File: config.mk
export PLATFORM = ihp-sg13g2
export DESIGN_NAME = mult_booth
export DESIGN_NICKNAME = d
export VERILOG_FILES = /design/src/rtl/mult_booth.sv
export SDC_FILE = /design/constraint.sdc
export NUM_CORES = 1
export LEC_CHECK = 0
export BUFFER_PORTS_ARGS = -buffer_cell sg13g2_buf_2
export CAP_MARGIN = 25
export CORE_MARGIN = 35
export CORE_UTILIZATION = 60
export DETAILED_ROUTE_END_ITERATION = 12
export GPL_TIMING_DRIVEN = 0
export PLACE_DENSITY = 0.83
export SYNTH_ARGS = -nofsm -noshare
export SYNTH_HDL_FRONTEND = slang
export SYNTH_SLANG_ARGS = --single-unit
File: constraint.sdc
create_clock -name clk -period 7 [get_ports clk]
set_input_delay 0.7 -clock clk [delete_from_list [all_inputs] [get_ports clk]]
set_output_delay 0.7 -clock clk [all_outputs]
set_load 0.01 [all_outputs]
File: src/rtl/mult_booth.sv
// Sequential signed radix-2 Booth multiplier.
// One Booth step per clock; a WIDTH x WIDTH product takes WIDTH steps,
// followed by a single DONE cycle that pulses mult_done.
module mult_booth #(
    parameter int unsigned WIDTH = 32,
    parameter int unsigned CNT_W = 6
) (
    input  logic             clk,
    input  logic             reset,
    input  logic             mult_start,
    input  logic [WIDTH-1:0] mult_a,
    input  logic [WIDTH-1:0] mult_b,
    output logic [WIDTH-1:0] hi,
    output logic [WIDTH-1:0] lo,
    output logic             busy,
    output logic             mult_done
);

    typedef enum logic [1:0] {StIdle, StRun, StDone} state_t;

    state_t           state;
    logic [WIDTH:0]   m_reg;   // sign-extended multiplicand
    logic [WIDTH:0]   a_reg;   // accumulator, one bit wider so -2^(WIDTH-1) cannot overflow
    logic [WIDTH-1:0] q_reg;   // multiplier, shifts out towards q_m1
    logic             q_m1;
    logic [CNT_W-1:0] count;

    logic [WIDTH:0]   a_sum;
    logic [WIDTH:0]   a_next;
    logic [WIDTH-1:0] q_next;
    logic             q_m1_next;

    // Booth add/subtract followed by arithmetic right shift of {A,Q,q_m1}
    always_comb begin
        a_sum = a_reg;
        unique case ({q_reg[0], q_m1})
            2'b01:   a_sum = a_reg + m_reg;
            2'b10:   a_sum = a_reg - m_reg;
            default: a_sum = a_reg;
        endcase
        a_next    = {a_sum[WIDTH], a_sum[WIDTH:1]};
        q_next    = {a_sum[0], q_reg[WIDTH-1:1]};
        q_m1_next = q_reg[0];
    end

    // busy covers both the stepping phase and the completion cycle
    always_comb begin
        busy = (state != StIdle);
    end

    // Control FSM, datapath registers and registered result/done outputs
    always_ff @(posedge clk or negedge reset) begin
        if (!reset) begin
            state     <= StIdle;
            m_reg     <= '0;
            a_reg     <= '0;
            q_reg     <= '0;
            q_m1      <= 1'b0;
            count     <= '0;
            hi        <= '0;
            lo        <= '0;
            mult_done <= 1'b0;
        end else begin
            mult_done <= 1'b0;
            unique case (state)
                StIdle: begin
                    if (mult_start) begin
                        m_reg <= {mult_a[WIDTH-1], mult_a};
                        a_reg <= '0;
                        q_reg <= mult_b;
                        q_m1  <= 1'b0;
                        count <= '0;
                        state <= StRun;
                    end
                end
                StRun: begin
                    a_reg <= a_next;
                    q_reg <= q_next;
                    q_m1  <= q_m1_next;
                    count <= count + CNT_W'(1);
                    if (count == CNT_W'(WIDTH - 1)) begin
                        hi        <= a_next[WIDTH-1:0];
                        lo        <= q_next;
                        mult_done <= 1'b1;
                        state     <= StDone;
                    end
                end
                StDone: begin
                    // start requests here are dropped, not queued
                    state <= StIdle;
                end
                default: state <= StIdle;
            endcase
        end
    end

endmodule

==> results of run 1 <==
==> stage by stage <==
step | instance area, um^2 | hold slack, ns | setup WS (ns)
floorplan | 19300 | 0.273 | 4.12
global placement | 20500 | 0.272 | 3.44
detailed placement | 21400 | 0.276 | 2.90
CTS | 22900 | 0.285 | 2.80
global route | 22900 | 0.295 | 2.38
finish | 22900 | 0.284 | 2.76
==> worst max-delay path: stages (launching register included) <==
cell      delay, ns
dfrbpq_1       0.19
buf_8          0.08
buf_1          0.16
nor4_2         0.38
nand3_1        0.33
buf_4          0.16
buf_1          0.16
a21oi_1        0.11
o21ai_1        0.08
a221oi_1       0.13
a21oi_1        0.07
a221oi_1       0.36
a21oi_1        0.09
nor3_1         0.26
a21o_1         0.17
buf_4          0.09
buf_1          0.16
a21oi_1        0.19
a221oi_1       0.18
nand2b_2       0.14
a21oi_2        0.09
nand2b_2       0.05
nand2b_2       0.04
a221oi_1       0.21
nor2_1         0.08
o21ai_1        0.11
==> cell usage after synthesis (18+ instances only) <==
cell	count	share of area, %
and2_1	20	0.94
a21oi_1	63	3.0
nor3_1	27	1.3
inv_1	47	1.3
nor2b_1	47	2.2
nand2_1	145	5.4
or2_1	20	0.94
a221oi_1	18	1.4
nor2_1	105	3.9
mux2_1	64	6.0
nand3_1	32	1.5
buf_1	117	4.4
xor2_1	28	2.1
a22oi_1	71	4.0
dfrbpq_1	170	43
o21ai_1	154	7.2
xnor2_1	73	5.5
a21o_1	24	1.6
==> layout make-up <==
cell class / instances / share of cell area (%)
plain buffers: 125 / 4.13
clock buffers: 49 / 6.56
clock inverters: 10 / 0.237
inverters: 47 / 1.12
multi-input cells: 953 / 42.7
flip-flops and latches: 170 / 36.3
repair buffers: 249 / 8.92
==> how the worst max path moves through the flow <==
stage | to | slack [ns] | cells after the start
6_report | hi[31] | 2.76 | 25
5_1_grt | hi[31] | 2.38 | 25
4_1_cts | hi[31] | 2.80 | 25
3_5_place_dp | a_reg[31] | 2.90 | 25
3_3_place_gp | a_reg[31] | 3.44 | 22
2_1_floorplan | a_reg[31] | 4.12 | 22
==> per-layer routing <==
| layer | share of wire, % | global-route usage, % |
|---|---|---|
| Metal5 | 0.073 | 0 |
| Metal4 | 8.0 | 0.830 |
| Metal3 | 44 | 16.1 |
| Metal2 | 48 | 24.9 |
==> kinds of logic (layout without fill, tap and decap cells) <==
group / after synthesis / after routing / share of synthesized area, %
muxes: 64 / 64 / 6.01
and+or+nand+nor: 456 / 456 / 19.9
buffers and inverters: 172 / 480 / 6.22
xor gates and xnor gates: 101 / 101 / 7.58
AOI/OAI and AO/OA: 332 / 332 / 17.2
DFF: 170 / 170 / 43.1
==> cell usage in the layout, fill, tap and decap left out, types with 16 or more instances in the layout <==
cell type | synthesis | routed
buf_1 | 117 | 235
dfrbpq_1 | 170 | 170
o21ai_1 | 154 | 154
nand2_1 | 145 | 145
buf_2 | 5 | 136
nor2_1 | 105 | 105
xnor2_1 | 73 | 73
a22oi_1 | 71 | 71
mux2_1 | 64 | 64
a21oi_1 | 63 | 63
inv_1 | 47 | 57
nor2b_1 | 47 | 47
buf_8 | 1 | 34
nand3_1 | 32 | 32
xor2_1 | 28 | 28
nor3_1 | 27 | 27
a21o_1 | 24 | 24
or2_1 | 20 | 20
and2_1 | 20 | 20
a221oi_1 | 18 | 18
nand2b_1 | 16 | 16
buf_16 | 0 | 16
==> power by group through the flow <==
stage	registers (mW)	logic [mW]	clock network [mW]
global route	2.09	3.02	1.06
global placement	2.06	2.49	0
finish	2.07	2.76	1.02
CTS	2.06	2.72	1.02
floorplan	2.04	1.98	0
detailed placement	2.07	2.68	0
==> out/qor.yml, run 1 <==
status: "finished, violations left"
violations: "fanout limit"
clk_path_buf_depth: 3
areaGrowthSynthToFinish_pct: 18.6
cts_buffers: 49
yosys_warnings: 1
synth_flop_cell: "dfrbpq_1"
drive_gt1_share_pct: 12.4
htree_levels: 5
n_antenna_cell: 0
initial_core_util_pct: 62.1
synth_area_per_cell_um2: 14.9
end_kind: "flip-flop"
cts_tree: "built"
postCtsHoldBufs: 0
finalCriticalPeriod_ns: 4.24
min_path_cells: 2
hp-start: "hi[14]"
die_h_um: 250
core_area_mm2: 0.0311
p_leak_nw: 680
insertion_delay_ns: 0.38
multi_input_area_mm2: 0.00980
synthCells: 1295
worstSetupStartpoint: "m_reg[1]"
wl_metal2_um: 23400
tap_cells: 0
drcViolationCount: 0
port_buffers: 131
post-cts-setup-buffer-count: 0
crit_required_ns: 7.23
final_util_pct: 73.7
tns_ns: 0
peakVddDrop_uv: 7080
rsz0062_at_grt: "no"
path_class: "reg2reg"
ys_types: 35
wl_per_cell_um: 30.7
vias_per_cell: 6.67
antenna_found_initial: 0
rr_startpoint: "m_reg[1]"
finalNonFillerCells: 1603
max_freq_mhz: 236
netlist_area_mm2: 0.0193
cts.repair.resized: 0
clockPowerShare_pct: 17.4
vias: 10691
worstReg2RegEnd: "hi[31]"
grt_pass1_wl_um: 73600
p_int_mw: 3.73
p_per_area_mw_per_mm2: 255
final_nets: 1662
dp_cells: 1544
grt_remaining_overflow: 0
slew_violations: 0
fillers: 1356
power_switching_mw: 2.11
timing.final.crit_share_pct: 60.5
drtIter0Drc: 988
worstPathMaxFanout: 8
postRouteAntennaNets: 0
pwr-share-comb_pct: 47.2
wl_um: 49200
critPathArrivalTime_ns: 4.47
hpwl_um: 38100
synth-seq-cells: 170
fp-row-count: 46
chipWidth_um: 250
first_pass_iters: 5
maxCapViolCount: 0
hold_path_class: "reg2reg"
setup_viol: 0
wl_metal3_um: 21800
syn_nets: 1362
drv_fanout: 1
cts_sinks: 170
synth_seq_area_share_pct: 43.1
grt_max_degree: 17
globalplace.congestion: 0.545
path_clk_slew_ns: 0.03
power.total_mw: 5.84
final.setup_skew_ns: 0.0127
reg2reg_depth: 25
worst_slew_pin_slew_ns: 0.381
max_slew_margin_pct: 84.8
wl_metal4_um: 3940
dieArea_mm2: 0.0623
hold_viol: 0
hold_end: "hi[14]"
pwr-share-seq_pct: 35.4
regArea_mm2: 0.00833
clockRootBuffer: "buf_8"
start_kind: "flip-flop"
io_pins: 133
track_usage_pct: 10.2
grt_pass1_vias: 10275
ff2ff_setup_slack_ns: 2.76
switching_share_pct: 36.1
No activity file was read; power rests on OpenSTA's default activity.
==> inputs of run 2 (changes only) <==
--- a/config.mk
+++ b/config.mk
@@ -8,10 +8,10 @@
 export BUFFER_PORTS_ARGS = -buffer_cell sg13g2_buf_2
 export CAP_MARGIN = 25
 export CORE_MARGIN = 35
-export CORE_UTILIZATION = 60
+export CORE_UTILIZATION = 54
 export DETAILED_ROUTE_END_ITERATION = 12
 export GPL_TIMING_DRIVEN = 0
-export PLACE_DENSITY = 0.83
+export PLACE_DENSITY = 0.79
 export SYNTH_ARGS = -nofsm -noshare
 export SYNTH_HDL_FRONTEND = slang
 export SYNTH_SLANG_ARGS = --single-unit
==> constraint.sdc (replaced) <==
create_clock -name clk -period 3.7 [get_ports clk]
set_input_delay 0.37 -clock clk [delete_from_list [all_inputs] [get_ports clk]]
set_output_delay 0.37 -clock clk [all_outputs]
set_load 0.01 [all_outputs]
==> run 2 against run 1 <==
The flow still finishes with violations (fanout limit). Count of clock-buffer cells in the layout unchanged. Via count decreased by 0.20%. Cell count increased by 1.2%. Critical path depth increased by 2. Core utilization decreased by 7.5 points. Sequential power increased by 88%. Global-route usage decreased by 0.92 points. Die area increased by 7.9%. Power increased by 91%. Hold slack got worse by 0.099 ns.
==> out/qor.yml, run 2 (synthesized netlist as in run 1, its figures left out) <==
status: "finished, violations left"
hp-start: "mult_a[30]"
max_freq_mhz: 283  # +20%
track_usage_pct: 9.29  # -0.92 points
clockRootBuffer: "buf_8"
finalCriticalPeriod_ns: 3.53  # -0.707 ns
path_buf_inv: 9  # +3
slew_violations: 0  # unchanged
core_area_mm2: 0.0350  # +13%
final_util_pct: 66.2  # -7.5 points
initial_core_util_pct: 55.2  # -6.9 points
postCtsHoldBufs: 0  # unchanged
worstPathMaxFanout: 8  # unchanged
hold_viol: 0  # unchanged
final_cell_mix: "233 x buf_1, 170 x dfrbpq_1, 154 x o21ai_1"
critPathSlowestCell: "nor4_2"
p_int_mw: 7.15  # +92%
tap_cells: 0  # unchanged
start_kind: "flip-flop"
io_pins: 133  # unchanged
dieArea_mm2: 0.0672  # +7.9%
slowest_delay_ns: 0.19  # -0.19 ns
crit_family: "compound AO/OA/AOI/OAI gates"
areaGrowthSynthToFinish_pct: 20.0
hpwl_um: 37800  # -0.68%
hold_path_class: "in2reg"
grt_max_degree: 17  # unchanged
clk_path_buf_depth: 3  # unchanged
drv_fanout: 1  # unchanged
violations: "fanout limit"
grt_pass1_wl_um: 73800  # +0.28%
layout_commonest_cell: "buf_1"
drcViolationCount: 0  # unchanged
rr_startpoint: "m_reg[1]"
pwr-share-seq_pct: 34.9  # -0.5 points
finalNonFillerCells: 1622  # +1.2%
worstReg2RegEnd: "hi[30]"
fp-row-count: 49  # +6.5%
grt_remaining_overflow: 0  # unchanged
power.total_mw: 11.2  # +91%
port_buffers: 131  # unchanged
drtIter0Drc: 753  # -24%
antenna_found_initial: 0  # unchanged
first_pass_iters: 5  # unchanged
vias_per_cell: 6.58  # -1.4%
die_h_um: 259  # +3.9%
vias: 10670  # -0.20%
final_nets: 1681  # +1.1%
dp_cells: 1541  # -0.19%
setup_viol: 0  # unchanged
fin_area_mm2: 0.0232  # +1.1%
peakVddDrop_uv: 8170  # +15%
p_per_area_mw_per_mm2: 482  # +89%
cts_buffers: 49  # unchanged
globalplace.congestion: 0.544  # -0.18%
chipWidth_um: 259  # +3.9%
drive_gt1_share_pct: 14.0  # +1.6 points
path_clk_slew_ns: 0.03  # about the same
switching_share_pct: 36.0  # -0.13 points
cpMostUsedCell: "buf_4"
n_antenna_cell: 0  # unchanged
postRouteAntennaNets: 0  # unchanged
power_switching_mw: 4.02  # +91%
final.setup_skew_ns: 0.0125  # -0.000197 ns
hold_end: "m_reg[30]"
p_leak_nw: 894  # +32%
wl_per_cell_um: 30.2  # -1.4%
tns_ns: 0  # unchanged
reg2reg_depth: 27  # +8.0%
maxCapViolCount: 0  # unchanged
timing.final.crit_share_pct: 95.4  # +35 points
end_kind: "flip-flop"
htree_levels: 5  # unchanged
fillers: 1714  # +26%
path_class: "reg2reg"
ff2ff_setup_slack_ns: 0.17  # -2.59 ns
max_slew_margin_pct: 87.3  # +2.5 points
cts_tree: "built"
grt_pass1_vias: 10245  # -0.29%
crit_required_ns: 3.95  # -3.28 ns
clockPowerShare_pct: 17.2  # -0.2 points
cts_sinks: 170  # unchanged
min_path_cells: 2  # unchanged
placed_cell_area_mm2: 0.0214  # -0.10%
insertion_delay_ns: 0.38  # about the same
critPathArrivalTime_ns: 3.78  # -0.69 ns
wl_um: 49000  # -0.27%
worst_slew_pin_slew_ns: 0.319  # -0.0621 ns
pwr-share-comb_pct: 47.8  # +0.6 points
-- run 2: worst register-to-register path, delay by kind of cell (launching register included) --
family / cells / stage delay, ns
buf+inv: 9 / 1.00
compound gates: 9 / 1.08
simple gates: 7 / 0.93
flops: 1 / 0.18
xor+xnor: 2 / 0.22
-- run 2: area by class of cell --
type | instances | area, um^2 | area share [%]
sequential | 170 | 8330 | 35.9
clock inverter | 10 | 54.4 | 0.235
clock buffer | 49 | 1500 | 6.49
buffer | 125 | 949 | 4.09
inverter | 47 | 256 | 1.10
timing repair buffer | 268 | 2240 | 9.66
multi-input combinational | 953 | 9860 | 42.5
-- run 2: stage by stage --
step	hold slack [ns]	setup slack, ns
after floorplan	0.273	0.821
after global placement	0.273	0.125
after detailed placement	0.276	-0.512
after CTS	0.161	0.00763
after global routing	0.132	-0.0298
final	0.185	0.171
-- run 2: repair_timing --
action | in CTS | in global routing
pin swaps | 3 | 11
gates resized for setup | 6 | 22
setup buffers | 4 | 18
endpoints found under the setup margin | 43 | 38
-- run 2: metal layers --
layer,global-route usage [%],vias up,routed length (um)
Metal1,-,5208,-
Metal2,23.0,4917,24200
Metal3,14.1,533,20800
Metal4,1.04,12,4040
Metal5,0,-,33
-- run 2: worst max path at each step --
stage / startpoint / endpoint / slack (ns) / cells past startpoint
after CTS: q_reg[0] / a_reg[2] / 0.008 / 21
after detailed placement: m_reg[1] / a_reg[30] / -0.51 / 24
final: m_reg[1] / hi[30] / 0.17 / 27
after floorplan: m_reg[1] / a_reg[31] / 0.82 / 22
after global placement: m_reg[1] / hi[30] / 0.12 / 21
after global routing: m_reg[1] / hi[30] / -0.03 / 27
-- run 2: power by group through the flow --
stage	logic (mW)	registers, mW	clock network [mW]
2_1_floorplan	3.75	3.85	0
3_5_place_dp	5.05	3.92	0
6_report	5.34	3.90	1.92
5_1_grt	5.85	3.96	2.00
3_3_place_gp	4.71	3.91	0
4_1_cts	5.14	3.90	1.92
==> inputs of run 3 (changes only) <==
--- a/config.mk
+++ b/config.mk
@@ -10,7 +10,6 @@
 export CORE_MARGIN = 35
 export CORE_UTILIZATION = 54
 export DETAILED_ROUTE_END_ITERATION = 12
-export GPL_TIMING_DRIVEN = 0
 export PLACE_DENSITY = 0.79
 export SYNTH_ARGS = -nofsm -noshare
 export SYNTH_HDL_FRONTEND = slang
==> constraint.sdc (replaced) <==
create_clock -name clk -period 3.7 [get_ports clk]
set_input_delay 0.185 -clock clk [delete_from_list [all_inputs] [get_ports clk]]
set_output_delay 0.185 -clock clk [all_outputs]
set_load 0.1 [all_outputs]
==> run 3 against run 2 <==
The run still ends with fanout limit unresolved. Sequential share of layout area is 0.75 points higher. Non-clock buffer count is 83 lower. Core utilization decreased by 1.4 points. Register-to-register slack improved by 0.23 ns. Global-route usage is 1.3 points lower. Wire length decreased by 16%. Combinational power shrank 2%. Clock power hardly changed. Die area is the same. Cell count decreased by 5.1%. Critical path depth decreased by 6. Power rose by 0.62%. Critical path type unchanged. Largest power group unchanged.
==> out/qor.yml, run 3 (synthesized netlist as in run 1, its figures left out) <==
slew_violations: 0  # unchanged
final.setup_skew_ns: 0.0188  # +0.00634 ns
grt_pass1_wl_um: 64800  # -12%
port_buffers: 132  # +0.76%
n_antenna_cell: 0  # unchanged
timing.final.crit_share_pct: 89.3  # -6.1 points
grt.busiest_layer: "Metal2"
dp_cells: 1449  # -6.0%
path_clk_slew_ns: 0.03  # about the same
rsz0062_at_grt: "no"
grtUsagemetal3_pct: 12.8  # -1.3 points
drtIter0Drc: 530  # -30%
rr_startpoint: "q_m1"
worst_slew_pin_slew_ns: 0.316  # -0.00358 ns
finalNonFillerCells: 1539  # -5.1%
cts_sinks: 170  # unchanged
layout_commonest_cell: "dfrbpq_1"
max_freq_mhz: 303  # +6.9%
grt_max_degree: 17  # unchanged
fp-row-count: 49  # unchanged
regArea_mm2: 0.00833  # unchanged
finalCriticalPeriod_ns: 3.30  # -0.226 ns
grt_remaining_overflow: 0  # unchanged
areaGrowthSynthToFinish_pct: 17.5
final_cell_mix: "170 x dfrbpq_1, 154 x o21ai_1, 147 x buf_1"
die_h_um: 259  # unchanged
crit_family: "compound AO/OA/AOI/OAI gates"
hpwl_um: 32300  # -15%
crit_required_ns: 3.93  # -0.02 ns
chipWidth_um: 259  # unchanged
initial_core_util_pct: 55.2  # unchanged
p_per_area_mw_per_mm2: 495  # +2.7%
setup_viol: 0  # unchanged
multi_input_area_mm2: 0.00980  # -0.59%
violations: "fanout limit"
critPathSlowestCell: "a221oi_1"
max_slew_margin_pct: 87.4  # +0.14 points
tns_ns: 0  # unchanged
drcViolationCount: 0  # unchanged
cts_buffers: 49  # unchanged
metal2_usage_pct: 19.6  # -3.4 points
worstPathMaxFanout: 8  # unchanged
hold_path_class: "in2reg"
clk_path_buf_depth: 3  # unchanged
status: "finished, violations left"
dieArea_mm2: 0.0672  # unchanged
ff2ff_setup_slack_ns: 0.40  # +0.23 ns
first_pass_iters: 5  # unchanged
maxCapViolCount: 0  # unchanged
grtUsagemetal4_pct: 0.0187  # -1.0 points
hold_end: "m_reg[18]"
end_kind: "flip-flop"
crit_chain: "nand2b_1, buf_1, buf_1, buf_1, o21ai_1, a21o_1, a221oi_1, o21ai_1, a221oi_1, a21oi_1, nor3_1, a21o_1, a21oi_1, a221oi_1, nand2b_2, a21oi_2, nand2b_2, nand2b_2, a221oi_1, nor2_1, o21ai_1"
path_buf_inv: 3  # -6
worstReg2RegEnd: "hi[31]"
p_leak_nw: 921  # +3.0%
holdWs_ns: 0.0351  # -0.149 ns
cpMostUsedCell: "a221oi_1"
vias_per_cell: 6.41  # -2.5%
path_class: "reg2reg"
hold_viol: 0  # unchanged
fillers: 1737  # +1.3%
worstSetupPathDepth: 21  # -22%
drv_fanout: 1  # unchanged
critPathArrivalTime_ns: 3.54  # -0.24 ns
start_kind: "flip-flop"
final_nets: 1598  # -4.9%
wl_per_cell_um: 26.8  # -11%
slowest_delay_ns: 0.31  # +0.12 ns
track_usage_pct: 7.94  # -1.3 points
postRouteAntennaNets: 0  # unchanged
reg2reg_depth: 21  # -22%
insertion_delay_ns: 0.38  # about the same
core_area_mm2: 0.0350  # unchanged
post-cts-setup-buffer-count: 0  # -4
vias: 9867  # -7.5%
peakVddDrop_uv: 21000  # +160%
wl_um: 41300  # -16%
tap_cells: 0  # unchanged
grt_pass1_vias: 9778  # -4.6%
globalplace.congestion: 0.543  # -0.20%
htree_levels: 5  # unchanged
antenna_found_initial: 0  # unchanged
cts_tree: "built"
hp-start: "mult_a[18]"
drive_gt1_share_pct: 12.4  # -1.6 points
clockRootBuffer: "buf_8"
io_pins: 133  # unchanged
min_path_cells: 2  # unchanged
-- run 3: cell types whose count changed in the layout (fill, tap and decap cells not counted), sizes merged --
cell and change:
buf -114, dlygate4sd3 +31
-- run 3: how the worst max path moves through the flow --
stage / start / end
after floorplan: m_reg[1] / a_reg[31]
after global placement: m_reg[2] / a_reg[31]
after detailed placement: q_m1 / a_reg[31]
after CTS: m_reg[2] / hi[31]
after global routing: m_reg[2] / hi[31]
final: q_m1 / hi[31]
-- run 3: power breakdown --
part / total [mW] / internal [mW] / switching (mW)
clock network: 1.90 / 1.29 / 0.612
logic: 5.24 / 2.05 / 3.19
registers: 4.09 / 3.60 / 0.495
total: 11.2 / 6.94 / 4.30
-- run 3: per-layer routing --
| layer | wire length [um] | vias to the layer above |
|---|---|---|
| Metal1 | - | 5035 |
| Metal2 | 21400 | 4546 |
| Metal3 | 18400 | 284 |
| Metal4 | 1550 | 2 |
| Metal5 | 5 | - |
-- run 3: through the flow --
stage	area [um^2]	utilization [%]	setup slack, ns	power (mW)
floorplan	19300	-	0.821	8.16
detailed placement	20600	59.0	0.441	9.24
global route	22700	64.8	0.0547	11.9
global placement	20600	59.0	0.520	9.09
CTS	22700	64.8	0.437	11.2
finish	22700	64.8	0.397	11.2
-- run 3: final cells by class --
class                      instances  area share, %
timing repair buffer             310           12.2
inverter                          47           1.13
sequential                       170           36.7
clock inverter                    10          0.240
multi-input combinational        953           43.2
clock buffer                      49           6.62
-- run 3: timing repair --
action                                 in CTS  in global routing
endpoints found under the hold margin      30                  1
hold buffers                               30                  1
resized for setup                           0                  0
